[config.mk]
export PLATFORM = asap7
export DESIGN_NAME = muller_c_monitor_flat
export DESIGN_NICKNAME = d
export VERILOG_FILES = /design/src/rtl/muller_c_monitor_pkg.sv /design/src/rtl/muller_c_monitor_if.sv /design/src/rtl/muller_c_monitor_sync.sv /design/src/rtl/muller_c_monitor.sv /design/src/flat_wrapper.sv
export SDC_FILE = /design/constraint.sdc
export NUM_CORES = 1
export LEC_CHECK = 0
export ABC_AREA = 1
export BUFFER_PORTS_ARGS = -buffer_cell BUFx2_ASAP7_75t_R
export CAP_MARGIN = 20
export CORE_MARGIN = 0.75
export CORE_UTILIZATION = 40
export CORNER = TC
export CTS_CLUSTER_SIZE = 24
export DETAILED_ROUTE_END_ITERATION = 8
export GPL_TIMING_DRIVEN = 1
export HOLD_SLACK_MARGIN = 10.0
export SYNTH_ARGS = -nofsm -noshare
export SYNTH_HDL_FRONTEND = slang
export SYNTH_SLANG_ARGS = --single-unit
[constraint.sdc]
# times in ps, capacitances in fF
create_clock -name clk -period 400 [get_ports clk]
set_input_delay 80 -clock clk [delete_from_list [all_inputs] [get_ports clk]]
set_output_delay 80 -clock clk [all_outputs]
set_load 5 [all_outputs]
[src/rtl/muller_c_monitor_pkg.sv]
// muller_c_monitor_pkg.sv: shared FSM state and violation encodings for the Muller C-element monitor.
package muller_c_pkg;
    typedef enum logic [1:0] {
        ST_IDLE_LO  = 2'b00,
        ST_ARMED_HI = 2'b01,
        ST_IDLE_HI  = 2'b10,
        ST_ARMED_LO = 2'b11
    } state_t;
    typedef enum logic [1:0] {
        VC_NONE    = 2'b00,
        VC_RISE    = 2'b01,
        VC_FALL    = 2'b10,
        VC_TIMEOUT = 2'b11
    } viol_t;
    function automatic state_t seed_state(input logic c);
        return c ? ST_IDLE_HI : ST_IDLE_LO;
    endfunction
endpackage

[src/rtl/muller_c_monitor_if.sv]
// muller_c_monitor_if.sv: C-element pins in, counters and violation readout out.
interface muller_c_monitor_if import muller_c_pkg::*; #(parameter int CNT_W = 16);
    logic             a_async;
    logic             b_async;
    logic             c_async;
    logic             clr;
    logic             c_sync;
    logic [CNT_W-1:0] rise_cnt;
    logic [CNT_W-1:0] fall_cnt;
    state_t           state;
    logic             violation;
    viol_t            viol_code;
    logic             timeout;
    modport master (
        output a_async, b_async, c_async, clr,
        input  c_sync, rise_cnt, fall_cnt, state, violation, viol_code, timeout
    );
    modport slave (
        input  a_async, b_async, c_async, clr,
        output c_sync, rise_cnt, fall_cnt, state, violation, viol_code, timeout
    );
endinterface

[src/rtl/muller_c_monitor_sync.sv]
// muller_c_monitor_sync.sv: SYNC_STAGES-deep flop chain bringing one async pin into the clk domain.
module muller_sync #(
    parameter int SYNC_STAGES = 2
) (
    input  logic clk,
    input  logic rst_n,
    input  logic i_d,
    output logic o_q
);
    logic [SYNC_STAGES-1:0] r_ff;
    always_ff @(posedge clk or negedge rst_n) begin
        if (!rst_n) r_ff <= '0;
        else        r_ff <= {r_ff[SYNC_STAGES-2:0], i_d};
    end
    assign o_q = r_ff[SYNC_STAGES-1];
endmodule

[src/rtl/muller_c_monitor.sv]
// muller_c_monitor.sv: counts C transitions and tracks the four-phase protocol, flagging sticky violations.
// Defining MULLER_MON_TIMEOUT_EN adds an armed-state response timeout (viol_code 11).
module muller_c_monitor import muller_c_pkg::*; #(
    parameter int SYNC_STAGES = 2,
    parameter int CNT_W       = 16,
    parameter int TIMEOUT_CYC = 64
) (
    input logic                clk,
    input logic                rst_n,
    muller_c_monitor_if.slave  bus
);
    if (SYNC_STAGES < 2 || SYNC_STAGES > 4 || TIMEOUT_CYC < 1) begin : g_bad_cfg
        $error("muller_c_monitor: illegal SYNC_STAGES or TIMEOUT_CYC");
    end

    logic             w_a_s, w_b_s, w_c_s;
    logic             r_a_q, r_b_q, r_c_q;
    logic             w_rise, w_fall, w_hi_ok, w_lo_ok;
    logic             w_to_hit, w_vset, r_viol;
    state_t           r_state, w_nxt;
    viol_t            w_code, r_code;
    logic [CNT_W-1:0] r_rise, r_fall;

    muller_sync #(.SYNC_STAGES(SYNC_STAGES)) u_sync_a (.clk(clk), .rst_n(rst_n), .i_d(bus.a_async), .o_q(w_a_s));
    muller_sync #(.SYNC_STAGES(SYNC_STAGES)) u_sync_b (.clk(clk), .rst_n(rst_n), .i_d(bus.b_async), .o_q(w_b_s));
    muller_sync #(.SYNC_STAGES(SYNC_STAGES)) u_sync_c (.clk(clk), .rst_n(rst_n), .i_d(bus.c_async), .o_q(w_c_s));

    always_ff @(posedge clk or negedge rst_n) begin
        if (!rst_n) {r_a_q, r_b_q, r_c_q} <= '0;
        else        {r_a_q, r_b_q, r_c_q} <= {w_a_s, w_b_s, w_c_s};
    end

    assign w_rise  = w_c_s & ~r_c_q;
    assign w_fall  = ~w_c_s & r_c_q;
    // consensus holds if either this or the previous sample agrees, absorbing one cycle of sync skew
    assign w_hi_ok = (w_a_s & w_b_s) | (r_a_q & r_b_q);
    assign w_lo_ok = (~w_a_s & ~w_b_s) | (~r_a_q & ~r_b_q);

    always_comb begin
        w_nxt  = r_state;
        w_vset = 1'b0;
        w_code = VC_NONE;
        case (r_state)
            ST_IDLE_LO: begin
                w_nxt  = w_rise ? ST_IDLE_HI : w_hi_ok ? ST_ARMED_HI : ST_IDLE_LO;
                w_vset = w_rise & ~w_hi_ok;
                w_code = VC_RISE;
            end
            ST_ARMED_HI: w_nxt = w_rise ? ST_IDLE_HI : w_hi_ok ? ST_ARMED_HI : ST_IDLE_LO;
            ST_IDLE_HI: begin
                w_nxt  = w_fall ? ST_IDLE_LO : w_lo_ok ? ST_ARMED_LO : ST_IDLE_HI;
                w_vset = w_fall & ~w_lo_ok;
                w_code = VC_FALL;
            end
            default: w_nxt = w_fall ? ST_IDLE_LO : w_lo_ok ? ST_ARMED_LO : ST_IDLE_HI;
        endcase
        if (w_to_hit && !w_vset) begin
            w_vset = 1'b1;
            w_code = VC_TIMEOUT;
        end
    end

    always_ff @(posedge clk or negedge rst_n) begin
        if (!rst_n) begin
            r_state <= ST_IDLE_LO;
            r_rise  <= '0;
            r_fall  <= '0;
            r_viol  <= 1'b0;
            r_code  <= VC_NONE;
        end else if (bus.clr) begin
            r_state <= seed_state(w_c_s);
            r_rise  <= '0;
            r_fall  <= '0;
            r_viol  <= 1'b0;
            r_code  <= VC_NONE;
        end else begin
            r_state <= w_nxt;
            r_rise  <= r_rise + CNT_W'(w_rise & ~&r_rise);
            r_fall  <= r_fall + CNT_W'(w_fall & ~&r_fall);
            r_viol  <= r_viol | w_vset;
            if (w_vset && !r_viol) r_code <= w_code;
        end
    end

`ifdef MULLER_MON_TIMEOUT_EN
    localparam int TW = $clog2(TIMEOUT_CYC + 1);
    logic [TW-1:0] r_to_cnt;
    logic          w_armed, r_timeout;
    assign w_armed  = (r_state == ST_ARMED_HI) || (r_state == ST_ARMED_LO);
    assign w_to_hit = w_armed && (r_to_cnt == TW'(TIMEOUT_CYC - 1));
    // counter parks at its limit so the armed state can persist indefinitely
    always_ff @(posedge clk or negedge rst_n) begin
        if (!rst_n) begin
            r_to_cnt  <= '0;
            r_timeout <= 1'b0;
        end else begin
            r_to_cnt  <= (w_armed && !bus.clr) ? r_to_cnt + TW'(!w_to_hit) : '0;
            r_timeout <= !bus.clr && (r_timeout || w_to_hit);
        end
    end
    assign bus.timeout = r_timeout;
`else
    assign w_to_hit    = 1'b0;
    assign bus.timeout = 1'b0;
`endif

    assign bus.c_sync    = w_c_s;
    assign bus.rise_cnt  = r_rise;
    assign bus.fall_cnt  = r_fall;
    assign bus.state     = r_state;
    assign bus.violation = r_viol;
    assign bus.viol_code = r_code;
endmodule

[src/flat_wrapper.sv]
// flat-port wrapper written by rule: the top's interface ports become plain ports
module muller_c_monitor_flat import muller_c_pkg::*;
#(
    parameter int SYNC_STAGES = 2,
    parameter int CNT_W       = 16,
    parameter int TIMEOUT_CYC = 64
)
  (clk, rst_n, bus_a_async, bus_b_async, bus_c_async, bus_clr, bus_c_sync, bus_rise_cnt, bus_fall_cnt, bus_state, bus_violation, bus_viol_code, bus_timeout);
  muller_c_monitor_if #(.CNT_W(CNT_W)) bus_i ();
  input logic clk;
  input logic rst_n;
  input wire logic [$bits(bus_i.a_async)-1:0] bus_a_async;
  input wire logic [$bits(bus_i.b_async)-1:0] bus_b_async;
  input wire logic [$bits(bus_i.c_async)-1:0] bus_c_async;
  input wire logic [$bits(bus_i.clr)-1:0] bus_clr;
  output wire logic [$bits(bus_i.c_sync)-1:0] bus_c_sync;
  output wire logic [$bits(bus_i.rise_cnt)-1:0] bus_rise_cnt;
  output wire logic [$bits(bus_i.fall_cnt)-1:0] bus_fall_cnt;
  output wire logic [$bits(bus_i.state)-1:0] bus_state;
  output wire logic [$bits(bus_i.violation)-1:0] bus_violation;
  output wire logic [$bits(bus_i.viol_code)-1:0] bus_viol_code;
  output wire logic [$bits(bus_i.timeout)-1:0] bus_timeout;
  assign bus_i.a_async = bus_a_async;
  assign bus_i.b_async = bus_b_async;
  assign bus_i.c_async = bus_c_async;
  assign bus_i.clr = bus_clr;
  assign bus_c_sync = bus_i.c_sync;
  assign bus_rise_cnt = bus_i.rise_cnt;
  assign bus_fall_cnt = bus_i.fall_cnt;
  assign bus_state = bus_i.state;
  assign bus_violation = bus_i.violation;
  assign bus_viol_code = bus_i.viol_code;
  assign bus_timeout = bus_i.timeout;
  muller_c_monitor #(.SYNC_STAGES(SYNC_STAGES), .CNT_W(CNT_W), .TIMEOUT_CYC(TIMEOUT_CYC)) u_core (.clk(clk), .rst_n(rst_n), .bus(bus_i));
endmodule
After elaboration in Yosys (flattened, before gate mapping). Cells that the tools add are included.

Register bits after elaboration: 46. Bits of input ports: 6. Output and inout port bits: 39.

Equal/unequal tests: 2. Reductions and logical operators: 9. Bitwise logic cells: 21. Muxes and demuxes: 14. Add/sub/neg operators: 2.

Operators with widths (count): $add A16 B16 Y16 (2); $mux W16 (2); $reduce_and A16 Y1 (2); $mux W2 (7); $and A1 B1 Y1 (10); $not A1 Y1 (8); $pmux W2 S2 (1); $logic_not A1 Y1 (3); $mux W1 (3); $or A1 B1 Y1 (3); $eq A2 B1 Y1 const B (1); $eq A2 B2 Y1 const B (1); $logic_not A2 Y1 (1); $pmux W1 S2 (1); $reduce_bool A2 Y1 (1); $reduce_or A2 Y1 (1); $logic_and A1 B1 Y1 (1).

Depth between registers and ports, before layout. Gate-level depths: netlist of run 1.

Depth in word-level cells: 9. Depth in mapped cells: 9. Gate-level depth less buffers: 9.

Modules after synthesis. Synthesis of run 1 repeated with hierarchy kept, for this count alone.

Cell total of the unflattened synthesis: 268. Area, all modules: 36.887 um2.

Modules (own cells, without submodules): muller_c_monitor (cells an instance 253, sequential area each 15.163 um2, area each 34.044 um2, times used 1); muller_sync (cells an instance 5, sequential area each 0.758 um2, area each 0.948 um2, times used 3).

Worst setup path before layout of run 1. Ideal clock, no wire load.

Path type: register -> register. From: reg u_core.u_sync_c.r_ff[1]. To: reg u_core.r_fall[10] (netlist: u_core.bus.fall_cnt[10]). Buffers on the path: 0. Path slack: 112.6 ps. Arrival: 263.7 ps. Cell stages (with the launch flop): 9. Library setup time: 23.7 ps. Period minus slack after synthesis: 287.4 ps. Cell sequence: DFFASRHQNx1 -> INVx2 -> NOR2x1 -> INVx1 -> AOI21x1 -> NAND3x2 -> NOR2x2 -> XOR2x1 -> NOR2x1.

Word-level cells in the longest chain between the ends: 5.

Ends and longest elaborated chain: from (decl) (line muller_c_monitor_sync.sv:10) `logic [SYNC_STAGES-1:0] r_ff;`; from (signal assigned) (line muller_c_monitor_sync.sv:13) `else r_ff <= {r_ff[SYNC_STAGES-2:0], i_d};`; $not A1 Y1 (line muller_c_monitor.sv:34) `assign w_fall = ~w_c_s & r_c_q;`; $and A1 B1 Y1 (line muller_c_monitor.sv:34); $and A1 B1 Y1 (line muller_c_monitor.sv:79) `r_fall <= r_fall + CNT_W'(w_fall & ~&r_fall);`; $add A16 B16 Y16 (line muller_c_monitor.sv:79); $mux W16 (line muller_c_monitor.sv:70) `end else if (bus.clr) begin`; to (signal assigned) (line muller_c_monitor.sv:79); to (decl) (line muller_c_monitor.sv:22) `logic [CNT_W-1:0] r_rise, r_fall;`.

Every way passes these cells. A chain may end at the register's enable or synchronous reset.

Worst setup path in the final report of run 1.
From: reg u_core.r_rise[9] (netlist: u_core.bus.rise_cnt[9]). To: reg u_core.r_rise[8] (netlist: u_core.bus.rise_cnt[8]).

Word-level cells in the longest chain between the ends: 5.

Ends and longest elaborated chain: from (decl) (line muller_c_monitor.sv:22); from (signal assigned) (line muller_c_monitor.sv:78) `r_rise <= r_rise + CNT_W'(w_rise & ~&r_rise);`; $reduce_and A16 Y1 (line muller_c_monitor.sv:78); $logic_not A1 Y1 (line muller_c_monitor.sv:78); $and A1 B1 Y1 (line muller_c_monitor.sv:78); $add A16 B16 Y16 (line muller_c_monitor.sv:78); $mux W16 (line muller_c_monitor.sv:70).

Every way passes these cells.

==> metrics.yaml, run 1 <==
viasPerCell: 5.63
gp_congestion: 0.512
hold_path_class: "in -> reg"
total_power_w: 0.000190
crit_end: "u_core.bus.rise_cnt[8]"
timing.final.hold_violations: 0
critical-path-max-stage-delay_ps: 89
grt_pass1_wl_mm: 1.08
r2r_setup_slack_ps: 95
die_w_um: 11.2
fmax_ghz: 3.28
dp_hpwl_um: 469
cts_buffers: 5
path_max_fanout: 6
syn_area_um2: 37.3
drt-pass1-iter-count: 2
grt_setup_unrepaired: "no"
grt_pass1_vias: 2338
startpoint: "u_core.bus.rise_cnt[9]"
r2r_end: "u_core.bus.rise_cnt[8]"
critPathTopFamily: "simple AND/OR/NAND/NOR gates"
ctsHoldBuffers: 0
cts_tree: "built"
start_util_pct: 41.1
cts_setup_buffers: 0
critPathRequiredTime_ps: 442
fin_crit_sh_pct: 76.2
critical-path-slowest-cell: "DFFASRHQNx1"
setup_violations: 0
htreeDepth: 2
crit_path_start_kind: "register"
slew_violations: 0
slew_headroom_pct: 30.8
grt_max_degree: 47
setup-tns-final_ps: 0
die_h_um: 11.2
drt_wl_total_um: 623
vdd_drop_max_v: 0.00143
ctsResizeCount: 0
synth_cells: 266
r2r-start: "u_core.bus.rise_cnt[9]"
end_kind: "register"
rows: 35
track_usage_pct: 6.67
path_class: "reg -> reg"
status: "complete, no violations"
ios: 45
ys.warnings.count: 1
antenna_cells: 0
cts_sinks: 46
core_area_um2: 90.8
ys_ff_latch: 46
post-route-drc-count: 0
insertion_delay_ps: 55
clockBufferDepth: 2
wl_per_cell_um: 1.46
holdWs_ps: 17.3
vias: 2406
power_density_nw_per_um2: 4230
min_period_ps: 305
avgSynthCellArea_um2: 0.140
seq_area_frac_synth_pct: 46.7
area_growth_pct: 20.5
rr_worst_depth: 9
critical_path.most_common_cell: "NOR2x2"
path_buf_inv: 0
final_cell_mix: "INVx1, BUFx2, DFFASRHQNx1, TIEHIx1, NOR2x1"
cap_violations: 0
crit_chain: "NOR2x2 > NAND2x1 > NOR2x2 > AOI21x1 > AND2x4 > NAND2x2 > NOR2x2 > OAI21x1 > NOR2x2"
worst_ep_arrival_time_ps: 347
path_depth: 9
worst_slew_pin_slew_ps: 221
path_clk_slew_ps: 40
dieArea_um2: 124
overflow: 0
drive_gt1_share_pct: 26.6
nNetsFinal: 363
drtAntennaViolNets: 0
clockRootBuffer: "BUFx2"
io_buffers: 43
first_iter_violations: 76
synth_cell_types: 29
layout_commonest_cell: "INVx1"
worst_clock_skew_ps: 5.63
power_leakage_nw: 29.4
## registers in the layout (all words and copies together), names as in the netlist
register	cells
u_core.r_c_q	1
u_core.r_a_q	1
u_core.r_b_q	1
u_core.u_sync_b.r_ff	2
u_core.bus.rise_cnt	16
u_core.bus.fall_cnt	16
u_core.u_sync_c.r_ff	2
u_core.u_sync_a.r_ff	2
u_core.bus.viol_code	2
u_core.bus.violation	1
u_core.bus.state	2
## cells by family after synthesis
| group | share of synthesized area, % |
|---|---|
| buffers and inverters | 7.46 |
| and+or+nand+nor | 30.8 |
| xor gates and xnor gates | 0.899 |
| DFF | 46.7 |
| AOI/OAI and AO/OA | 13.9 |
| other | 0.234 |
## power breakdown
| group | switching, W | internal (W) |
|---|---|---|
| registers | 0.00000260 | 0.0000847 |
| clock network | 0.0000421 | 0.0000337 |
| logic | 0.0000194 | 0.00000739 |
## area by class of cell
class	instances	area (µm²)
Fill cell	539	45.9
Inverter	55	2.42
Timing Repair Buffer	44	3.22
Multi-Input combinational cell	158	17.0
Sequential cell	46	17.4
Tie cell	47	2.06
Clock buffer	7	0.773
Tap cell	70	2.04
## metal layers
metal  GRT usage, %  vias up  routed length, µm
M7                0        -                  0
M6                0        0                  0
M5             2.04        0                 19
M4             2.39       26                 37
M3             13.2       76                308
M2             15.0     1358                258
M1                -      946                  -
## worst min-delay path by stage
stage,start,endpoint,slack [ps],cells past startpoint
floorplan,u_core.u_sync_a.r_ff[0],u_core.u_sync_a.r_ff[1],47,1
global placement,u_core.u_sync_a.r_ff[0],u_core.u_sync_a.r_ff[1],47,1
detailed placement,u_core.u_sync_a.r_ff[0],u_core.u_sync_a.r_ff[1],47,1
CTS,bus_b_async,u_core.u_sync_b.r_ff[0],15,1
global route,bus_b_async,u_core.u_sync_b.r_ff[0],10,1
finish,bus_b_async,u_core.u_sync_b.r_ff[0],17,1
## synth_stat cells
| library cell | instances | area share, % |
|---|---|---|
| AND2x2 | 9 | 2.1 |
| AND2x4 | 2 | 0.78 |
| AND3x1 | 13 | 3.0 |
| AND4x1 | 1 | 0.27 |
| AND5x1 | 1 | 0.31 |
| AO21x1 | 10 | 2.3 |
| AOI211x1 | 1 | 0.47 |
| AOI21x1 | 12 | 3.8 |
| AOI22x1 | 1 | 0.39 |
| BUFx2 | 5 | 0.98 |
| DFFASRHQNx1 | 46 | 47 |
| INVx1 | 54 | 6.3 |
| INVx2 | 1 | 0.16 |
| NAND2x1 | 17 | 4.0 |
| NAND2x2 | 5 | 2.0 |
| NAND3x1 | 5 | 2.1 |
| NAND3x2 | 2 | 1.6 |
| NOR2x1 | 39 | 9.1 |
| NOR2x2 | 11 | 4.3 |
| NOR3x1 | 1 | 0.43 |
| OA21x2 | 12 | 3.3 |
| OA22x2 | 1 | 0.39 |
| OAI21x1 | 8 | 2.5 |
| OAI22x1 | 2 | 0.78 |
| OR3x1 | 3 | 0.70 |
| TIEHIx1 | 1 | 0.12 |
| TIELOx1 | 1 | 0.12 |
| XOR2x1 | 1 | 0.47 |
| XOR2x2 | 1 | 0.43 |
## metrics by stage
stage	utilization [%]	setup WS [ps]	std cells	area (µm²)
after floorplan	-	113	311	39.3
after global placement	48.6	100	420	44.2
after detailed placement	48.6	95.5	420	44.2
after CTS	49.5	94.9	427	45.0
after global routing	49.5	81.0	427	45.0
final	49.5	95.2	427	45.0
No activity file was read; power rests on OpenSTA's default activity.
==> run 2: changes to the inputs <==
Clock period 400 ps to 290 ps, I/O delays scaled along.
==> metrics.yaml, run 2 (synthesized netlist as in run 1, its figures left out) <==
status: "complete, no violations"
wl_m3_um: 312  # +1.3%
dieArea_um2: 124  # unchanged
layout_commonest_cell: "BUFx2"
path_class: "reg -> reg"
cts_sinks: 46  # unchanged
viasPerCell: 5.48  # -2.7%
wl_m4_um: 48  # +30%
num-fill-cells: 521  # -3.3%
clockBufferDepth: 2  # unchanged
die_w_um: 11.2  # unchanged
worst_ep_arrival_time_ps: 319  # -27 ps
clockPowerShare_pct: 34.8  # -5.1 points
hold_path_class: "in -> reg"
power_leakage_nw: 33.0  # +12%
slew_headroom_pct: 37.4  # +6.6 points
drt_wl_total_um: 626  # +0.48%
cts_buffers: 5  # unchanged
pwr-share-comb_pct: 16.1  # +2.0 points
wl_per_cell_um: 1.38  # -5.3%
cts_tree: "built"
overflow: 0  # unchanged
drtAntennaViolNets: 0  # unchanged
core_area_um2: 90.8  # unchanged
vdd_drop_max_v: 0.00177  # +24%
track_usage_pct: 6.73  # +0.060 points
cap_violations: 0  # unchanged
crit_path_start_kind: "register"
io_buffers: 43  # unchanged
ios: 45  # unchanged
crit_chain: "NOR2x1 > NAND2x2 > NOR2x2 > AOI21x1 > BUFx3 > NAND3x2 > NOR2x2 > AO21x1 > NOR2x1"
insertion_delay_ps: 56  # about the same
start_util_pct: 41.1  # unchanged
vias: 2484  # +3.2%
grt_pass1_vias: 2452  # +4.9%
antenna_cells: 0  # unchanged
path_max_fanout: 6  # unchanged
dp_hpwl_um: 498  # +6.0%
critPathRequiredTime_ps: 331  # -111 ps
netSwitchingFraction_pct: 37.5  # +3.7 points
final_cell_mix: "BUFx2, INVx1, DFFASRHQNx1, TIEHIx1, NOR2x1"
drive_gt1_share_pct: 31.6  # +5.0 points
htreeDepth: 2  # unchanged
fmax_ghz: 3.59  # +9.3%
rows: 35  # unchanged
wl_m2_um: 246  # -4.7%
slew_violations: 0  # unchanged
setup-tns-final_ps: 0  # unchanged
nNetsFinal: 388  # +6.9%
post-route-drc-count: 0  # unchanged
drt-pass1-iter-count: 3  # +1
critical-path-slowest-cell: "DFFASRHQNx1"
p_sw_w: 0.0000918  # +43%
power_density_nw_per_um2: 5220  # +24%
worst_clock_skew_ps: 6.04  # +0.406 ps
path_clk_slew_ps: 42  # +2 ps
first_iter_violations: 25  # -67%
p_int_w: 0.000153  # +22%
setup_violations: 0  # unchanged
final_util_pct: 51.6  # +2.1 points
die_h_um: 11.2  # unchanged
timing.final.hold_violations: 0  # unchanged
end_kind: "register"
fin_crit_sh_pct: 96.1  # +20 points
min_period_ps: 279  # -26.1 ps
area_growth_pct: 25.6
p_seq_share_pct: 49.1  # +3.1 points
grt_setup_unrepaired: "no"
grt_max_degree: 47  # unchanged
gp_congestion: 0.523  # +2.1%
worst_slew_pin_slew_ps: 200  # -21.1 ps
critical-path-max-stage-delay_ps: 77  # -12 ps
clockRootBuffer: "BUFx2"
grt_pass1_wl_mm: 1.08  # +0.65%
==> run 2: cell types whose count changed in the layout (fill, tap and decap cells not counted), sizes merged <==
cell / before / now
BUF: 51 / 75
INV: 55 / 57
==> run 2: worst paths after layout <==
kind,start,to,slack (ps),depth (start not counted)
max,u_core.bus.rise_cnt[4],u_core.bus.rise_cnt[13],11,9
min,bus_b_async,u_core.u_sync_b.r_ff[0],28,3
max reg2reg,u_core.bus.rise_cnt[4],u_core.bus.rise_cnt[13],11,9
min reg2reg,u_core.u_sync_a.r_ff[0],u_core.u_sync_a.r_ff[1],39,1
max in group asynchronous,rst_n,u_core.bus.rise_cnt[5],214,1
min in group asynchronous,rst_n,u_core.bus.viol_code[0],34,1
==> run 2: power by group through the flow <==
stage	Combinational (W)	Clock, W	Sequential (W)
3_3_place_gp	0.0000380	0	0.000125
6_report	0.0000395	0.0000851	0.000120
3_5_place_dp	0.0000382	0	0.000125
4_1_cts	0.0000395	0.0000876	0.000120
2_1_floorplan	0.0000282	0	0.000124
5_1_grt	0.0000422	0.0000930	0.000120
==> run 2: final cells by class <==
class	instances	area, µm²	area share (%)
well taps	70	2.04	4.35
flip-flops and latches	46	17.4	37.2
repair buffers	69	5.32	11.4
multi-input cells	158	17.0	36.3
inverters	55	2.42	5.16
tie cells	47	2.06	4.39
clock buffers	6	0.437	0.933
clock inverters	2	0.160	0.342
==> run 2: critical path, delay by kind of cell (launching register included) <==
kind                   cells  cell delay, ps
and+or+nand+nor            6             111
DFF                        1              77
AOI/OAI and AO/OA          2              46
buffers and inverters      1              28
==> run 2: routing by layer <==
metal  part of all wire (%)  vias up  global-route usage, %
M4                      7.7       27                   2.22
M6                        0        0                      0
M7                        0        -                      0
M1                        -      997                      -
M2                       39     1364                   15.1
M5                      3.0        0                   1.87
M3                       50       96                   13.7
==> run 2: stage by stage <==
stage          worst slack, ps  power [W]  cells  cell area [µm²]  hold slack [ps]
6_report                  11.3   0.000245    453             46.9             27.6
2_1_floorplan             2.62   0.000153    311             39.3             36.8
5_1_grt                  0.307   0.000256    453             46.9             21.6
3_3_place_gp              16.2   0.000163    438             45.8             46.9
3_5_place_dp              16.2   0.000163    438             45.8             47.5
4_1_cts                   8.01   0.000247    452             46.8             26.6
==> run 2: timing repair <==
item                                   in CTS  in global routing
hold buffers                                6                  0
gates resized for setup                     0                  0
setup buffers                               0                  1
endpoints found under the hold margin       3                  0
setup endpoints to repair                   0                  3
==> run 3: changes to the inputs <==
Settings changed: CORE_MARGIN 0.75 to unset, SETUP_SLACK_MARGIN set to 30.0, SYNTH_HIERARCHICAL set to 1, SYNTH_MINIMUM_KEEP_SIZE set to 0.
==> metrics.yaml, run 3 <==
status: "complete, no violations"
ys.warnings.count: 36  # +35
worst_ep_arrival_time_ps: 308  # -11 ps
drtAntennaViolNets: 0  # unchanged
power_leakage_nw: 44.6  # +35%
slew_violations: 0  # unchanged
synth_cell_types: 31  # +6.9%
hold_path_class: "in -> reg"
post-route-drc-count: 0  # unchanged
grt_pass1_wl_mm: 1.17  # +7.7%
synth.most_common_cell: "DFFASRHQNx1"
r2r-start: "u_core/bus.rise_cnt[5]"
power_density_nw_per_um2: 4970  # -4.9%
grt_setup_unrepaired: "yes"
p_sw_w: 0.0000982  # +7.0%
synth-xor-area-share_pct: 0.435  # -0.46 points
synth_top_cell_by_area: "DFFASRHQNx1"
rows: 35  # unchanged
vdd_drop_max_v: 0.00253  # +43%
area_growth_pct: 40.4
first_iter_violations: 35  # +40%
path_max_fanout: 5  # -1
vias: 2716  # +9.3%
dieArea_um2: 135  # +8.2%
crit_path_start_kind: "register"
start_util_pct: 40.8  # -0.24 points
min_from: "bus_a_async"
synth_cells: 268  # +0.75%
htreeDepth: 2  # unchanged
io_buffers: 43  # unchanged
dp.cells: 445  # +1.6%
dp_hpwl_um: 514  # +3.3%
clockPowerShare_pct: 34.1  # -0.7 points
hold_path_end: "u_core/u_sync_a/r_ff[0]"
clockRootBuffer: "BUFx2"
fin_crit_sh_pct: 92.9  # -3.2 points
die_w_um: 11.6  # +4.0%
synth_comb_area_leader: "simple AND/OR/NAND/NOR gates"
cts_sinks: 46  # unchanged
end_kind: "register"
cap_violations: 0  # unchanged
synth_top_area_share_pct: 47.3  # +0.54 points
final_util_pct: 57.4  # +5.7 points
gp_congestion: 0.536  # +2.6%
drive_gt1_share_pct: 41.8  # +10 points
insertion_delay_ps: 57  # about the same
fmax_ghz: 3.71  # +3.4%
holdWs_ps: 26.2  # -1.40 ps
antenna_cells: 0  # unchanged
yosys.area_share.simple_pct: 29.4  # -1.3 points
async_flop_share_pct: 100  # unchanged
clockBufferDepth: 2  # unchanged
avgSynthCellArea_um2: 0.138  # -1.9%
timing.final.hold_violations: 0  # unchanged
crit_chain: "NOR2x1 > NAND2x1 > NOR2x2 > AOI21x1 > BUFx6f > NAND3x2 > NOR2x1 > XOR2x2 > NOR2x1"
layout_commonest_cell: "BUFx3"
rr_worst_depth: 9  # unchanged
ios: 45  # unchanged
r2r_end: "u_core/bus.rise_cnt[14]"
ys_ff_latch: 46  # unchanged
synthTopCellsByArea: "DFFASRHQNx1, NOR2x1, NAND2x1"
synth_top_flop_cell: "DFFASRHQNx1"
track_usage_pct: 6.52  # -0.21 points
r2r_setup_slack_ps: 21  # +9 ps
synth_common_cells: "DFFASRHQNx1, INVx1, NOR2x1, NAND2x1, AOI21x1"
final_cell_mix: "BUFx3, DFFASRHQNx1, TIEHIx1, BUFx2, INVx1"
viasPerCell: 5.48  # -0.14%
setup_violations: 0  # unchanged
die_h_um: 11.6  # +4.0%
grt_pass1_vias: 2589  # +5.6%
p_int_w: 0.000159  # +3.8%
critPathRequiredTime_ps: 329  # -2 ps
syn_area_um2: 36.9  # -1.1%
p_seq_share_pct: 46.8  # -2.3 points
drt_wl_total_um: 713  # +14%
synth_compound_area_share_pct: 14.2  # +0.24 points
cts_tree: "built"
critPathTopFamily: "simple AND/OR/NAND/NOR gates"
slew_headroom_pct: 36.0  # -1.5 points
critical_path.most_common_cell: "NOR2x1"
synthAdderAreaFrac_pct: 0  # unchanged
layout.cells.non_filler: 496  # +9.5%
drt-pass1-iter-count: 2  # -1
nNetsFinal: 431  # +11%
path_clk_slew_ps: 44  # +2 ps
setup-tns-final_ps: 0  # unchanged
min_period_ps: 269  # -9.25 ps
critical-path-slowest-cell: "DFFASRHQNx1"
worst_slew_pin_slew_ps: 205  # +4.74 ps
critical-path-max-stage-delay_ps: 69  # -7 ps
grt_max_degree: 47  # unchanged
seq_area_frac_synth_pct: 47.3  # +0.54 points
place_ws_ps: 11.5  # -4.71 ps
pwr-share-comb_pct: 19.1  # +3.0 points
netSwitchingFraction_pct: 38.2  # +0.71 points
wl_per_cell_um: 1.44  # +4.0%
path_buf_inv: 1  # unchanged
setup_slack_ps: 20.5  # +9.25 ps
path_class: "reg -> reg"
startpoint: "u_core/bus.rise_cnt[5]"
overflow: 0  # unchanged
core_area_um2: 90.3  # -0.56%
cts_buffers: 5  # unchanged
whs_path_depth: 3  # unchanged
worst_clock_skew_ps: 6.34  # +0.300 ps
-- run 3: changes by cell type in the layout (fill, tap and decap cells not counted), sizes merged, moves of 2 or more --
cell / previous run / this run
BUF: 75 / 118
NAND2: 22 / 32
OA21: 12 / 4
NOR2: 50 / 43
AND2: 11 / 7
AOI21: 12 / 16
AO21: 10 / 13
NAND3: 7 / 4
AND3: 13 / 15
OR2: 0 / 2
-- run 3: cell type report --
type	count	area, µm²
repair buffers	112	9.97
inverters	56	2.90
fillers	525	38.5
tie cells	47	2.06
clock buffers	6	0.437
multi-input cells	157	16.8
well taps	70	2.04
flip-flops and latches	46	17.4
clock inverters	2	0.160
-- run 3: kinds of logic (layout without fill, tap and decap cells) --
group / count (synthesis) / in the layout
simple gates: 109 / 109
buf+inv: 60 / 176
other cells: 5 / 47
xor+xnor: 1 / 1
flops: 46 / 46
compound gates: 47 / 47
-- run 3: power by group through the flow --
stage | Combinational [W] | Sequential [W] | Clock, W
2_1_floorplan | 0.0000282 | 0.000125 | 0
5_1_grt | 0.0000518 | 0.000121 | 0.0000951
4_1_cts | 0.0000454 | 0.000120 | 0.0000898
3_3_place_gp | 0.0000405 | 0.000125 | 0
6_report | 0.0000492 | 0.000120 | 0.0000878
3_5_place_dp | 0.0000407 | 0.000125 | 0
-- run 3: metrics by stage --
stage | total power, W | area [µm²]
after global placement | 0.000165 | 46.0
final | 0.000257 | 51.8
after CTS | 0.000256 | 49.5
after global routing | 0.000267 | 51.8
after detailed placement | 0.000166 | 46.0
after floorplan | 0.000153 | 38.8
-- run 3: per-layer routing --
layer | track usage [%] | part of all wire, % | vias to the layer above | wire length [µm]
M5 | 1.25 | 2.0 | 0 | 14
M7 | 0 | 0 | - | 0
M2 | 14.2 | 38 | 1503 | 273
M4 | 2.66 | 7.4 | 20 | 53
M3 | 13.7 | 52 | 107 | 372
M6 | 0 | 0 | 0 | 0
M1 | - | - | 1086 | -
-- run 3: how the worst max path moves through the flow --
stage	to	slack (ps)	cells after the start
floorplan	u_core/bus.rise_cnt[5]	3	8
global placement	u_core/bus.rise_cnt[5]	15	8
detailed placement	u_core/bus.rise_cnt[10]	11	8
CTS	u_core/bus.rise_cnt[14]	19	9
global route	u_core/bus.rise_cnt[14]	9	9
finish	u_core/bus.rise_cnt[14]	21	9
-- run 3: worst min-delay path: stages --
cell and delay [ps]:
BUFx2 15, BUFx2 17, BUFx2 17
-- run 3: timing repair --
| action | 4_1_cts | 5_1_grt |
|---|---|---|
| gates resized for setup | 15 | 36 |
| hold endpoints to repair | 3 | 0 |
| setup buffers | 21 | 16 |
| setup endpoints to repair | 29 | 44 |
| hold buffers | 6 | 0 |
| pin swaps | 25 | 26 |
